===== config.mk =====
export PLATFORM = asap7
export DESIGN_NAME = imem_loader
export DESIGN_NICKNAME = d
export VERILOG_FILES = /design/src/rtl/imem_loader.sv
export SDC_FILE = /design/constraint.sdc
export NUM_CORES = 1
export LEC_CHECK = 0
export ABC_AREA = 0
export BUFFER_PORTS_ARGS = -buffer_cell BUFx4_ASAP7_75t_R
export CAP_MARGIN = 20
export CORE_AREA = 3 3 14 15.2
export CORNER = TC
export CTS_CLUSTER_DIAMETER = 50
export DETAILED_ROUTE_END_ITERATION = 12
export DIE_AREA = 0 0 17 18.2
export HOLD_SLACK_MARGIN = 12.0
export PLACE_DENSITY_LB_ADDON = 0.3
export SYNTH_ARGS = -nofsm -noshare
export SYNTH_HDL_FRONTEND = slang
export SYNTH_SLANG_ARGS = --single-unit

===== constraint.sdc =====
# times in ps, capacitances in fF
create_clock -name CLK -period 430 [get_ports CLK]
set_input_delay 21.5 -clock CLK [delete_from_list [all_inputs] [get_ports CLK]]
set_output_delay 21.5 -clock CLK [all_outputs]
set_load 5 [all_outputs]

===== src/rtl/imem_loader.sv =====
// ---------------------------------------------------------------------------
// imem_loader
//
// Boot-time writer for the byte-addressed, big-endian instruction memory.
// Program bytes arrive over a valid/ready handshake. Each group of four
// bytes is packed MSB-first into a 32-bit word. Each word goes to the memory
// write port as a one-cycle strobe. The CPU is held off fetch until loading
// ends, either on the first HALT word (opcode 6'b111111) or when the last
// word of memory has been written.
//
// Parameters
//   DEPTH_BYTES : instruction memory size in bytes (multiple of 4)
//   ADDR_W      : width of the write address
//
// Ports
//   CLK        in   rising-edge clock
//   Reset      in   asynchronous active-low reset
//   Start      in   one-cycle pulse that begins a load (IDLE or DONE only)
//   ByteIn     in   program byte; byte 0 of a word is the MSB
//   ByteValid  in   ByteIn is valid
//   ByteReady  out  loader accepts ByteIn this cycle (LOAD state)
//   WrEn       out  one-cycle word write strobe
//   WAddr      out  byte address of the word being written (multiple of 4)
//   WData      out  word being written, [31:24] -> WAddr+0
//   CpuHold    out  high while the CPU must not fetch
//   Done       out  high once a load has completed
//   WordCount  out  words written in the current or last load
// ---------------------------------------------------------------------------
module imem_loader #(
    parameter int DEPTH_BYTES = 128,
    parameter int ADDR_W      = 32
) (
    input  logic              CLK,
    input  logic              Reset,
    input  logic              Start,
    input  logic [7:0]        ByteIn,
    input  logic              ByteValid,
    output logic              ByteReady,
    output logic              WrEn,
    output logic [ADDR_W-1:0] WAddr,
    output logic [31:0]       WData,
    output logic              CpuHold,
    output logic              Done,
    output logic [5:0]        WordCount
);

    typedef enum logic [1:0] {
        S_IDLE  = 2'd0,
        S_LOAD  = 2'd1,
        S_WRITE = 2'd2,
        S_DONE  = 2'd3
    } state_t;

    localparam logic [ADDR_W-1:0] LAST_ADDR = ADDR_W'(DEPTH_BYTES - 4);
    localparam logic [ADDR_W-1:0] WORD_STEP = ADDR_W'(4);
    localparam logic [5:0]        HALT_OP   = 6'b111111;

    state_t              state_q,    state_d;
    logic                wr_en_q,    wr_en_d;
    logic [ADDR_W-1:0]   waddr_q,    waddr_d;
    logic [31:0]         wdata_q,    wdata_d;
    logic                done_q,     done_d;
    logic [5:0]          word_cnt_q, word_cnt_d;
    logic [1:0]          byte_cnt_q, byte_cnt_d;
    logic [31:0]         shift_q,    shift_d;

    // Word as it looks once the byte on ByteIn is shifted in.
    logic [31:0]         assembled;
    logic                last_word;

    assign assembled = {shift_q[23:0], ByteIn};

    // A load ends on a HALT opcode or after the top word of memory.
    assign last_word = (wdata_q[31:26] == HALT_OP) || (waddr_q == LAST_ADDR);

    always_comb begin
        state_d    = state_q;
        wr_en_d    = 1'b0;
        waddr_d    = waddr_q;
        wdata_d    = wdata_q;
        done_d     = done_q;
        word_cnt_d = word_cnt_q;
        byte_cnt_d = byte_cnt_q;
        shift_d    = shift_q;

        case (state_q)
            S_IDLE, S_DONE: begin
                // A byte offered alongside Start is not taken: ByteReady
                // is still low in this cycle.
                if (Start) begin
                    state_d    = S_LOAD;
                    waddr_d    = '0;
                    word_cnt_d = '0;
                    byte_cnt_d = '0;
                    done_d     = 1'b0;
                end
            end

            S_LOAD: begin
                // Start is deliberately ignored here.
                if (ByteValid) begin
                    shift_d    = assembled;
                    byte_cnt_d = byte_cnt_q + 2'd1;
                    if (byte_cnt_q == 2'd3) begin
                        state_d = S_WRITE;
                        wr_en_d = 1'b1;
                        wdata_d = assembled;
                    end
                end
            end

            S_WRITE: begin
                word_cnt_d = word_cnt_q + 6'd1;
                if (last_word) begin
                    state_d = S_DONE;
                    done_d  = 1'b1;
                end else begin
                    state_d = S_LOAD;
                    waddr_d = waddr_q + WORD_STEP;
                end
            end

            default: state_d = S_IDLE;
        endcase
    end

    always_ff @(posedge CLK or negedge Reset) begin
        if (!Reset) begin
            state_q    <= S_IDLE;
            wr_en_q    <= 1'b0;
            waddr_q    <= '0;
            wdata_q    <= '0;
            done_q     <= 1'b0;
            word_cnt_q <= '0;
            byte_cnt_q <= '0;
            shift_q    <= '0;
        end else begin
            state_q    <= state_d;
            wr_en_q    <= wr_en_d;
            waddr_q    <= waddr_d;
            wdata_q    <= wdata_d;
            done_q     <= done_d;
            word_cnt_q <= word_cnt_d;
            byte_cnt_q <= byte_cnt_d;
            shift_q    <= shift_d;
        end
    end

    // Handshake and hold are decoded straight from state so that CpuHold
    // rises in the very cycle the state re-enters LOAD from DONE.
    assign ByteReady = (state_q == S_LOAD);
    assign CpuHold   = (state_q != S_DONE);

    assign WrEn      = wr_en_q;
    assign WAddr     = waddr_q;
    assign WData     = wdata_q;
    assign Done      = done_q;
    assign WordCount = word_cnt_q;

endmodule


==> metrics.md, run 1 <==
| Metric | Value |
|---|---|
| Post-Place Setup Slack | 46.7 ps |
| Slowest CP cell | DFFASRHQNx1 |
| Slew Limit Fails | 0 |
| Total GRT Usage | ~6% |
| Static leakage | just under 70 nW |
| Overall Power | 1.07 mW |
| PD cells | 12200 mW/mm^2 |
| CP delay by family, top | simple AND/OR/NAND/NOR gates |
| Layout area overhead | 24.5% |
| Slew margin rel. | 24.5% |
| Avg WL per Cell | around 2.0 um |
| Grt M4 use | roughly 3.3% |
| Dpl cells | approximately 750 |
| Largest net degree at the start of global routing | just under 100 |
| Simple-gate share of the synthesized area | a little over a fifth |
| # port buffers | a little over 80 |
| Worst skew pair latency | approximately 66 ps |
| Core area | ~130 um^2 |
| Setup Buffers After CTS | 0 |
| Routability cong. | 0.545 |
| RSZ-0062 raised after global routing | false |
| Setup ws final | ~40 ps |
| Final setup viols | 0 |
| Worst path depth | 6 |
| DP Area | 84.9 um^2 |
| Die Ht | between 15 and 20 um |
| Final instance area | a little under 90 um^2 |
| Final WL | between 1.5 and 2 mm |
| Vias per cell | about 6.6 |
| Worst Max-Slew Pin Slew | ~240 ps |
| Grt ovf | 0 |
| Endpoints failing hold | 0 |
| Reg-to-reg endpoint | WAddr[25] |
| FF+latch area | about 37 um^2 |
| Busiest grt layer | M3 |
| Filler instances | about 670 |
| Setup tns final | 0 ps |
| Xor and xnor area share after synthesis | less than 1% |
| Yosys cell types | 32 |
| CTS clk-pin slew, worst paths | 28 ps |
| Root Buffer | BUFx4 |
| Fin util | between 60% and 70% |
| Maximum fanout along the worst path | 8 |
| Commonest non-fill, non-tap cells in the layout | DFFASRHQNx1 (98), TIEHIx1 (98), BUFx4 (92), INVx1 (82), AO21x1 (40) |
| First-pass iteration count of the detailed router | 4 |
| Startpoint Class | flip-flop |
| Hold Path Class | input pin to async pin |
| Vias in the first global route | 4799 |
| CTS buffer count | 9 |
| First-pass GRT wire length | about 2.5 mm |
| Period utilisation layout | about 91% |
| Max Cap Viol | 0 |
| IO Pins | 86 |
| Non-Filler Instances | slightly below 800 |
| Final worst path period need | just under 400 ps |
| Via count | roughly 5000 |
| Reg2Reg Setup Slack | roughly 40 ps |
| Syn Inst Count | between 400 and 500 |
| Initial Utilization | between 50% and 60% |
| Crit path cell chain | OR5x1 -> OR4x1 -> OR4x1 -> OR4x1 -> OA211x2 -> AO21x2 |
| Leading register cell type out of synthesis | DFFASRHQNx1 |
| Row cnt | 44 |
| Final Skew | 4.71 ps |
| Flops & latches, synth | 98 |
| Cts repair resizes | 0 |
| Nets | 700 |
| Syn Area/Cell | between 0.1 and 0.15 um^2 |
| Compound-Gate Fraction of Synth Area | 17.4% |
| CP Class | flip-flop to flip-flop |
| CTS tree | built |
| M3 Use GR | approximately an eighth |
| R2r startpoint | WAddr[5] |
| Hold buffers post-CTS | 18 |
| Yosys Warn Count | 1 |
| Antenna diode count | 0 |
| DIE AREA | 309 um^2 |
| Share of layout cells above drive strength 1 | 32.5% |
| Crit. End Element | flip-flop |
| Worst r2r path cells | 6 |
| H-tree Lvls | 3 |
| Main combinational cell family by area after synthesis | simple AND/OR/NAND/NOR gates |
| Clock Path Buffers | 2 |
| 1st-iter DRT viols | around 120 |
| Seq/Total Area, Yosys | roughly 53% |
| Multi-input gate area | ~28 um^2 |
| Mapped cell area | roughly 70 um^2 |
| Worst hold slack | 10.9 ps |
| DP HPWL | 1.18 mm |
| Most frequent CP cell | OR4x1 |
| WP data arrival | between 400 and 500 ps |
| GR Layer Usage M2 | between 10% and 20% |
| Worst ir drop on vdd | about 5.3 mV |
| Antenna viol nets, final | 0 |
| Max incr delay on CP | 79 ps |
| Worst Path Buf+Inv | 0 |
| FFs w/ async S/R, synth | between 90% and 100% |
| DRC | 0 |
| # clock sinks | 98 |
| Die W | between 15 and 20 um |
| Post-synthesis adder-cell area fraction | less than 1% |
| Peak Freq | 2.56 GHz |
| Critical path required time | between 400 and 500 ps |
| Crit path from | WAddr[5] |
| Status | finished, final reports clean |
## power breakdown
group / internal [mW] / leakage (nW) / switching, mW
combinational: 0.223 / 50.5 / 0.285
clock: 0.0543 / 1.81 / 0.0883
sequential: 0.356 / 16.3 / 0.0624
total: 0.634 / 68.6 / 0.436
## Yosys cell counts (all sizes together) (9+ instances only)
cell       number  area share (%)
DFFASRHQN      98              53
INV            83             5.1
AO21           44             5.5
OA21           35             5.1
AND2           33             4.1
NAND2          29             3.6
BUF            26             2.9
AND3           21             2.6
OR3            21             2.6
NOR2           19             2.4
AOI21          17             2.8
OR4            12             1.7
OR2             9             1.1
## how the worst max path moves through the flow
stage / end
5_1_grt: WAddr[25]
3_5_place_dp: WAddr[27]
3_3_place_gp: WAddr[29]
6_report: WAddr[25]
4_1_cts: WAddr[25]
2_1_floorplan: WAddr[25]
## layer usage
metal / wire [um] / share of wire, %
M7: 0 / 0
M5: 43 / 2.8
M3: 798 / 52
M4: 203 / 13
M6: 0 / 0
M2: 502 / 32
## cell families (layout without fill, tap and decap cells)
logic type / Yosys count / in the layout
AND/OR/NAND/NOR: 161 / 161
AO/OA/AOI/OAI: 119 / 119
buffers and inverters: 109 / 212
flip-flops: 98 / 98
other: 2 / 100
XOR/XNOR: 2 / 2
adder cells (fa/ha/maj): 1 / 1
## flip-flops by register name (all words and copies together), names as in the netlist
name,count
WrEn,1
WordCount,6
shift_q,24
WAddr,30
byte_cnt_q,2
WData,32
state_q,2
Done,1
## layout make-up
cell class	count	share of cell area, %
sequential	98	42.3
multi-input combinational	283	31.5
timing repair buffer	113	12.4
tie	100	4.98
inverter	83	4.15
tap	88	2.92
clock buffer	12	1.41
clock inverter	4	0.365
(Power assumes the default switching activity.)
==> run 2: changes to the inputs <==
CORE_AREA = 3 3 14.5 14.7   (was 3 3 14 15.2)
DIE_AREA = 0 0 17.5 17.7   (was 0 0 17 18.2)
==> metrics.md, run 2 (synthesis results as in run 1) <==
| Metric | Value |
|---|---|
| Setup tns final | 0 ps |
| PD cells | 12200 mW/mm^2 |
| IO Pins | 86 |
| Non-Filler Instances | between 700 and 800 |
| Cts repair resizes | 0 |
| Worst Max-Slew Pin Slew | about 280 ps |
| WP data arrival | ~450 ps |
| Worst ir drop on vdd | around 4.1 mV |
| CTS clk-pin slew, worst paths | about 30 ps |
| Vias per cell | roughly 6.7 |
| CP Class | flip-flop to flip-flop |
| # clock sinks | between 90 and 100 |
| Clock Path Buffers | 2 |
| Max reg flops | 32 |
| Row cnt | 42 |
| Share of layout cells above drive strength 1 | 32.7% |
| Slew Limit Fails | 0 |
| Worst skew pair latency | ~67 ps |
| Crit. End Element | flip-flop |
| Die Ht | 17.7 um |
| Total GRT Usage | 6.06% |
| Max Cap Viol | 0 |
| Maximum fanout along the worst path | 44 |
| CTS buffer count | 9 |
| DRC | 0 |
| # port buffers | 83 |
| Final setup viols | 0 |
| Status | finished, final reports clean |
| CTS tree | built |
| Peak Freq | between 2 and 3 GHz |
| Grt ovf | 0 |
| Antenna viol nets, final | 0 |
| Final Skew | between 5 and 6 ps |
| Critical path required time | 479 ps |
| Layout area overhead | 24.7% |
| R2r startpoint | state_q[0] |
| WL M2 | roughly 560 um |
| Largest net degree at the start of global routing | just under 100 |
| RSZ-0062 raised after global routing | false |
| Die W | around 18 um |
| Core area | between 100 and 150 um^2 |
| Nets | 703 |
| Startpoint Class | flip-flop |
| Root Buffer | BUFx4 |
| Static leakage | ~69 nW |
| Worst r2r path cells | 7 |
| Initial Utilization | 54.4% |
| First-pass iteration count of the detailed router | 3 |
| Filler instances | about 700 |
| Vias in the first global route | around 4700 |
| Hold Path Class | input pin to async pin |
| DP HPWL | 1.15 mm |
| Final WL | about 1.6 mm |
| M3 WL | between 700 and 800 um |
| DIE AREA | between 300 and 400 um^2 |
| Dpl cells | between 700 and 800 |
| Routability cong. | 0.582 |
| Endpoints failing hold | 0 |
| 1st-iter DRT viols | 140 |
| Reg-to-reg endpoint | WData[26] |
| Final worst path period need | 397 ps |
| Via count | between 5000 and 6000 |
| Slew margin rel. | approximately an eighth |
| Commonest non-fill, non-tap cells in the layout | DFFASRHQNx1 (98), TIEHIx1 (98), BUFx4 (92), INVx1 (82), AO21x1 (40) |
| Period utilisation layout | between 90 and 100% |
| Max Used Layer | M5 |
| First-pass GRT wire length | around 2.5 mm |
| Reg2Reg Setup Slack | 33 ps |
| H-tree Lvls | 3 |
| Antenna diode count | 0 |
| Avg WL per Cell | 2.00 um |
| M4 routed WL | roughly 240 um |
-- run 2: critical path: stages (launching register included) --
cell,delay [ps]
DFFASRHQNx1,84
INVx1,39
AND2x2,37
NAND2x1,14
OR3x1,54
INVx2,46
BUFx6f,44
OA21x2,37
-- run 2: worst max path at each step --
stage,from,endpoint,slack (ps),cells after the start
after floorplan,WAddr[5],WAddr[25],53,8
after global placement,WAddr[5],WAddr[29],53,6
after detailed placement,WAddr[5],WAddr[27],47,6
after CTS,WAddr[5],WAddr[29],43,6
after global routing,state_q[0],WData[22],27,7
final,state_q[0],WData[26],33,7
-- run 2: layout make-up --
type	instances	area, um^2	area share [%]
Sequential cell	98	37.1	42.2
Inverter	83	3.65	4.14
Multi-Input combinational cell	283	27.7	31.5
Clock buffer	10	1.12	1.28
Timing Repair Buffer	116	11.1	12.6
Tie cell	100	4.37	4.97
Tap cell	84	2.45	2.78
Clock inverter	5	0.467	0.530
-- run 2: stage by stage --
stage	power (mW)	cell area [um^2]	hold slack [ps]	setup WS (ps)	utilization, %
finish	1.08	88.0	15.4	32.6	67.8
floorplan	0.791	74.9	0.337	53.2	-
global placement	0.925	84.6	54.8	52.6	65.2
global route	1.12	88.0	12.1	27.2	67.8
CTS	1.08	87.9	13.0	43.2	67.7
detailed placement	0.933	84.6	55.2	47.0	65.2
-- run 2: routing by layer --
| layer | vias to the layer above | global-route usage [%] |
|---|---|---|
| M5 | 0 | 1.37 |
| M7 | - | 0 |
| M2 | 2849 | 13.9 |
| M4 | 56 | 3.42 |
| M3 | 380 | 11.1 |
| M6 | 0 | 0 |
| M1 | 1914 | - |
-- run 2: report_power, final --
| group | leakage, nW | switching, mW | internal, mW |
|---|---|---|---|
| clock network | 1.94 | 0.0931 | 0.0542 |
| logic | 50.5 | 0.285 | 0.225 |
| registers | 16.3 | 0.0636 | 0.356 |
| total | 68.7 | 0.441 | 0.635 |
-- run 2: repair_timing --
action                                  CTS  global route
setup buffers                             0             0
hold buffers                             24             1
endpoints found under the setup margin    0             0
hold endpoints to repair                116             3
==> run 3: changes to the inputs <==
clock period = 510 ps   (was 430 ps; I/O delays follow)
==> metrics.md, run 3 (synthesis results as in run 1) <==
| Metric | Value |
|---|---|
| Clock Path Buffers | 2 |
| Root Buffer | BUFx4 |
| Endpoints failing hold | 0 |
| 1st-iter DRT viols | approximately 130 |
| Maximum fanout along the worst path | 8 |
| Final WL | 1.53 mm |
| PD cells | roughly 10000 mW/mm^2 |
| Slew margin rel. | ~9.1% |
| Worst Path Buf+Inv | 0 |
| Routability cong. | about 0.56 |
| Row cnt | between 40 and 50 |
| Final Skew | 4.92 ps |
| Grt ovf | 0 |
| Initial Utilization | between 50% and 60% |
| Die Ht | approximately 18 um |
| Final setup viols | 0 |
| First-pass GRT wire length | ~2.4 mm |
| # port buffers | just over 80 |
| Peak Freq | 2.41 GHz |
| Most frequent CP cell | OR4x1 |
| RSZ-0062 raised after global routing | false |
| Static leakage | 67.5 nW |
| Antenna diode count | 0 |
| DP HPWL | approximately 1.1 mm |
| WP data arrival | 477 ps |
| Antenna viol nets, final | 0 |
| Worst ir drop on vdd | ~2.7 mV |
| WL M2 | 531 um |
| Max Cap Viol | 0 |
| CTS tree | built |
| First-pass iteration count of the detailed router | 4 |
| Layout area overhead | 23.6% |
| Worst skew pair latency | ~66 ps |
| DRC | 0 |
| Worst Max-Slew Pin Slew | slightly below 300 ps |
| Period utilisation layout | between 80% and 90% |
| # clock sinks | 98 |
| Via count | a little over 5000 |
| Max reg flops | 32 |
| Fin util | about 67% |
| Hold Path Class | input pin to async pin |
| Avg WL per Cell | ~2 um |
| H-tree Lvls | 3 |
| Share of layout cells above drive strength 1 | 31.8% |
| CTS buffer count | 9 |
| Nets | 693 |
| CTS clk-pin slew, worst paths | around 28 ps |
| Startpoint Class | flip-flop |
| Vias in the first global route | 4631 |
| Total GRT Usage | between 5 and 6% |
| Max incr delay on CP | 79 ps |
| Largest net degree at the start of global routing | a little under 100 |
| Setup tns final | 0 ps |
| Critical path required time | 572 ps |
| Commonest non-fill, non-tap cells in the layout | DFFASRHQNx1 (98), TIEHIx1 (98), BUFx4 (92), INVx1 (82), AO21x1 (40) |
| Cts repair resizes | 0 |
| DIE AREA | between 300 and 400 um^2 |
| Core area | 130 um^2 |
| Final worst path period need | about 420 ps |
| Slew Limit Fails | 0 |
| Max Used Layer | M5 |
| Vias per cell | between 6 and 7 |
| Crit. End Element | flip-flop |
| Crit path cell chain | OR5x1 -> OR4x1 -> OR4x1 -> OR4x1 -> OA211x2 -> AO21x2 |
| Filler instances | a little under 700 |
| M3 WL | 725 um |
| Status | finished, final reports clean |
| CP Class | flip-flop to flip-flop |
| IO Pins | between 80 and 90 |
| Die W | about 18 um |
| Slowest CP cell | DFFASRHQNx1 |
| M4 routed WL | between 200 and 250 um |
| CP delay by family, top | simple AND/OR/NAND/NOR gates |
## run 3: cell types whose count changed in the layout (fill, tap and decap cells not counted), sizes merged
cell  change
BUF       -7
INV       -2
## run 3: where the power goes
part	total, mW	switching (mW)	internal, mW
sequential	0.354	0.0537	0.300
combinational	0.422	0.236	0.186
clock	0.128	0.0742	0.0534
total	0.904	0.364	0.539
## run 3: cell type report
type	instances	area, um^2	share of cell area (%)
Inverter	83	3.65	4.18
Tie cell	100	4.37	5.01
Sequential cell	98	37.1	42.6
Clock inverter	3	0.262	0.301
Timing Repair Buffer	106	10.3	11.8
Clock buffer	13	1.44	1.65
Multi-Input combinational cell	283	27.7	31.7
Tap cell	84	2.45	2.81
## run 3: path summary, 6_finish.rpt
check                                    to  slack, ps  cells past startpoint         from
min in group CLK                   WData[6]         16                      4    ByteIn[6]
worst min register to register  shift_q[22]         59                      1  shift_q[22]
worst min-delay path              WData[25]        0.1                      2        Reset
max in group asynchronous          WAddr[8]        422                      2        Reset
worst max register to register    WAddr[29]         94                      6     WAddr[5]
worst max-delay path              WAddr[29]         94                      6     WAddr[5]
## run 3: repair_timing
action | in CTS | in global routing
setup buffers | 0 | 0
hold buffers | 18 | 1
endpoints found under the hold margin | 49 | 1
## run 3: stage by stage
| stage | setup WS, ps | hold WS (ps) | cells | instance area [um^2] | total power [mW] |
|---|---|---|---|---|---|
| final | 94.2 | 0.121 | 770 | 87.3 | 0.904 |
| after global routing | 88.3 | 12.4 | 770 | 87.3 | 0.940 |
| after CTS | 97.8 | 14.8 | 769 | 87.2 | 0.911 |
| after detailed placement | 101 | 58.9 | 735 | 84.2 | 0.784 |
| after global placement | 106 | 58.9 | 735 | 84.2 | 0.778 |
| after floorplan | 133 | 4.34 | 590 | 74.9 | 0.667 |
## run 3: per-layer routing
layer  GRT usage, %  vias up
M1                -     1895
M4             3.27       60
M5             1.48        0
M7                0        -
M3             11.4      392
M6                0        0
M2             12.9     2783
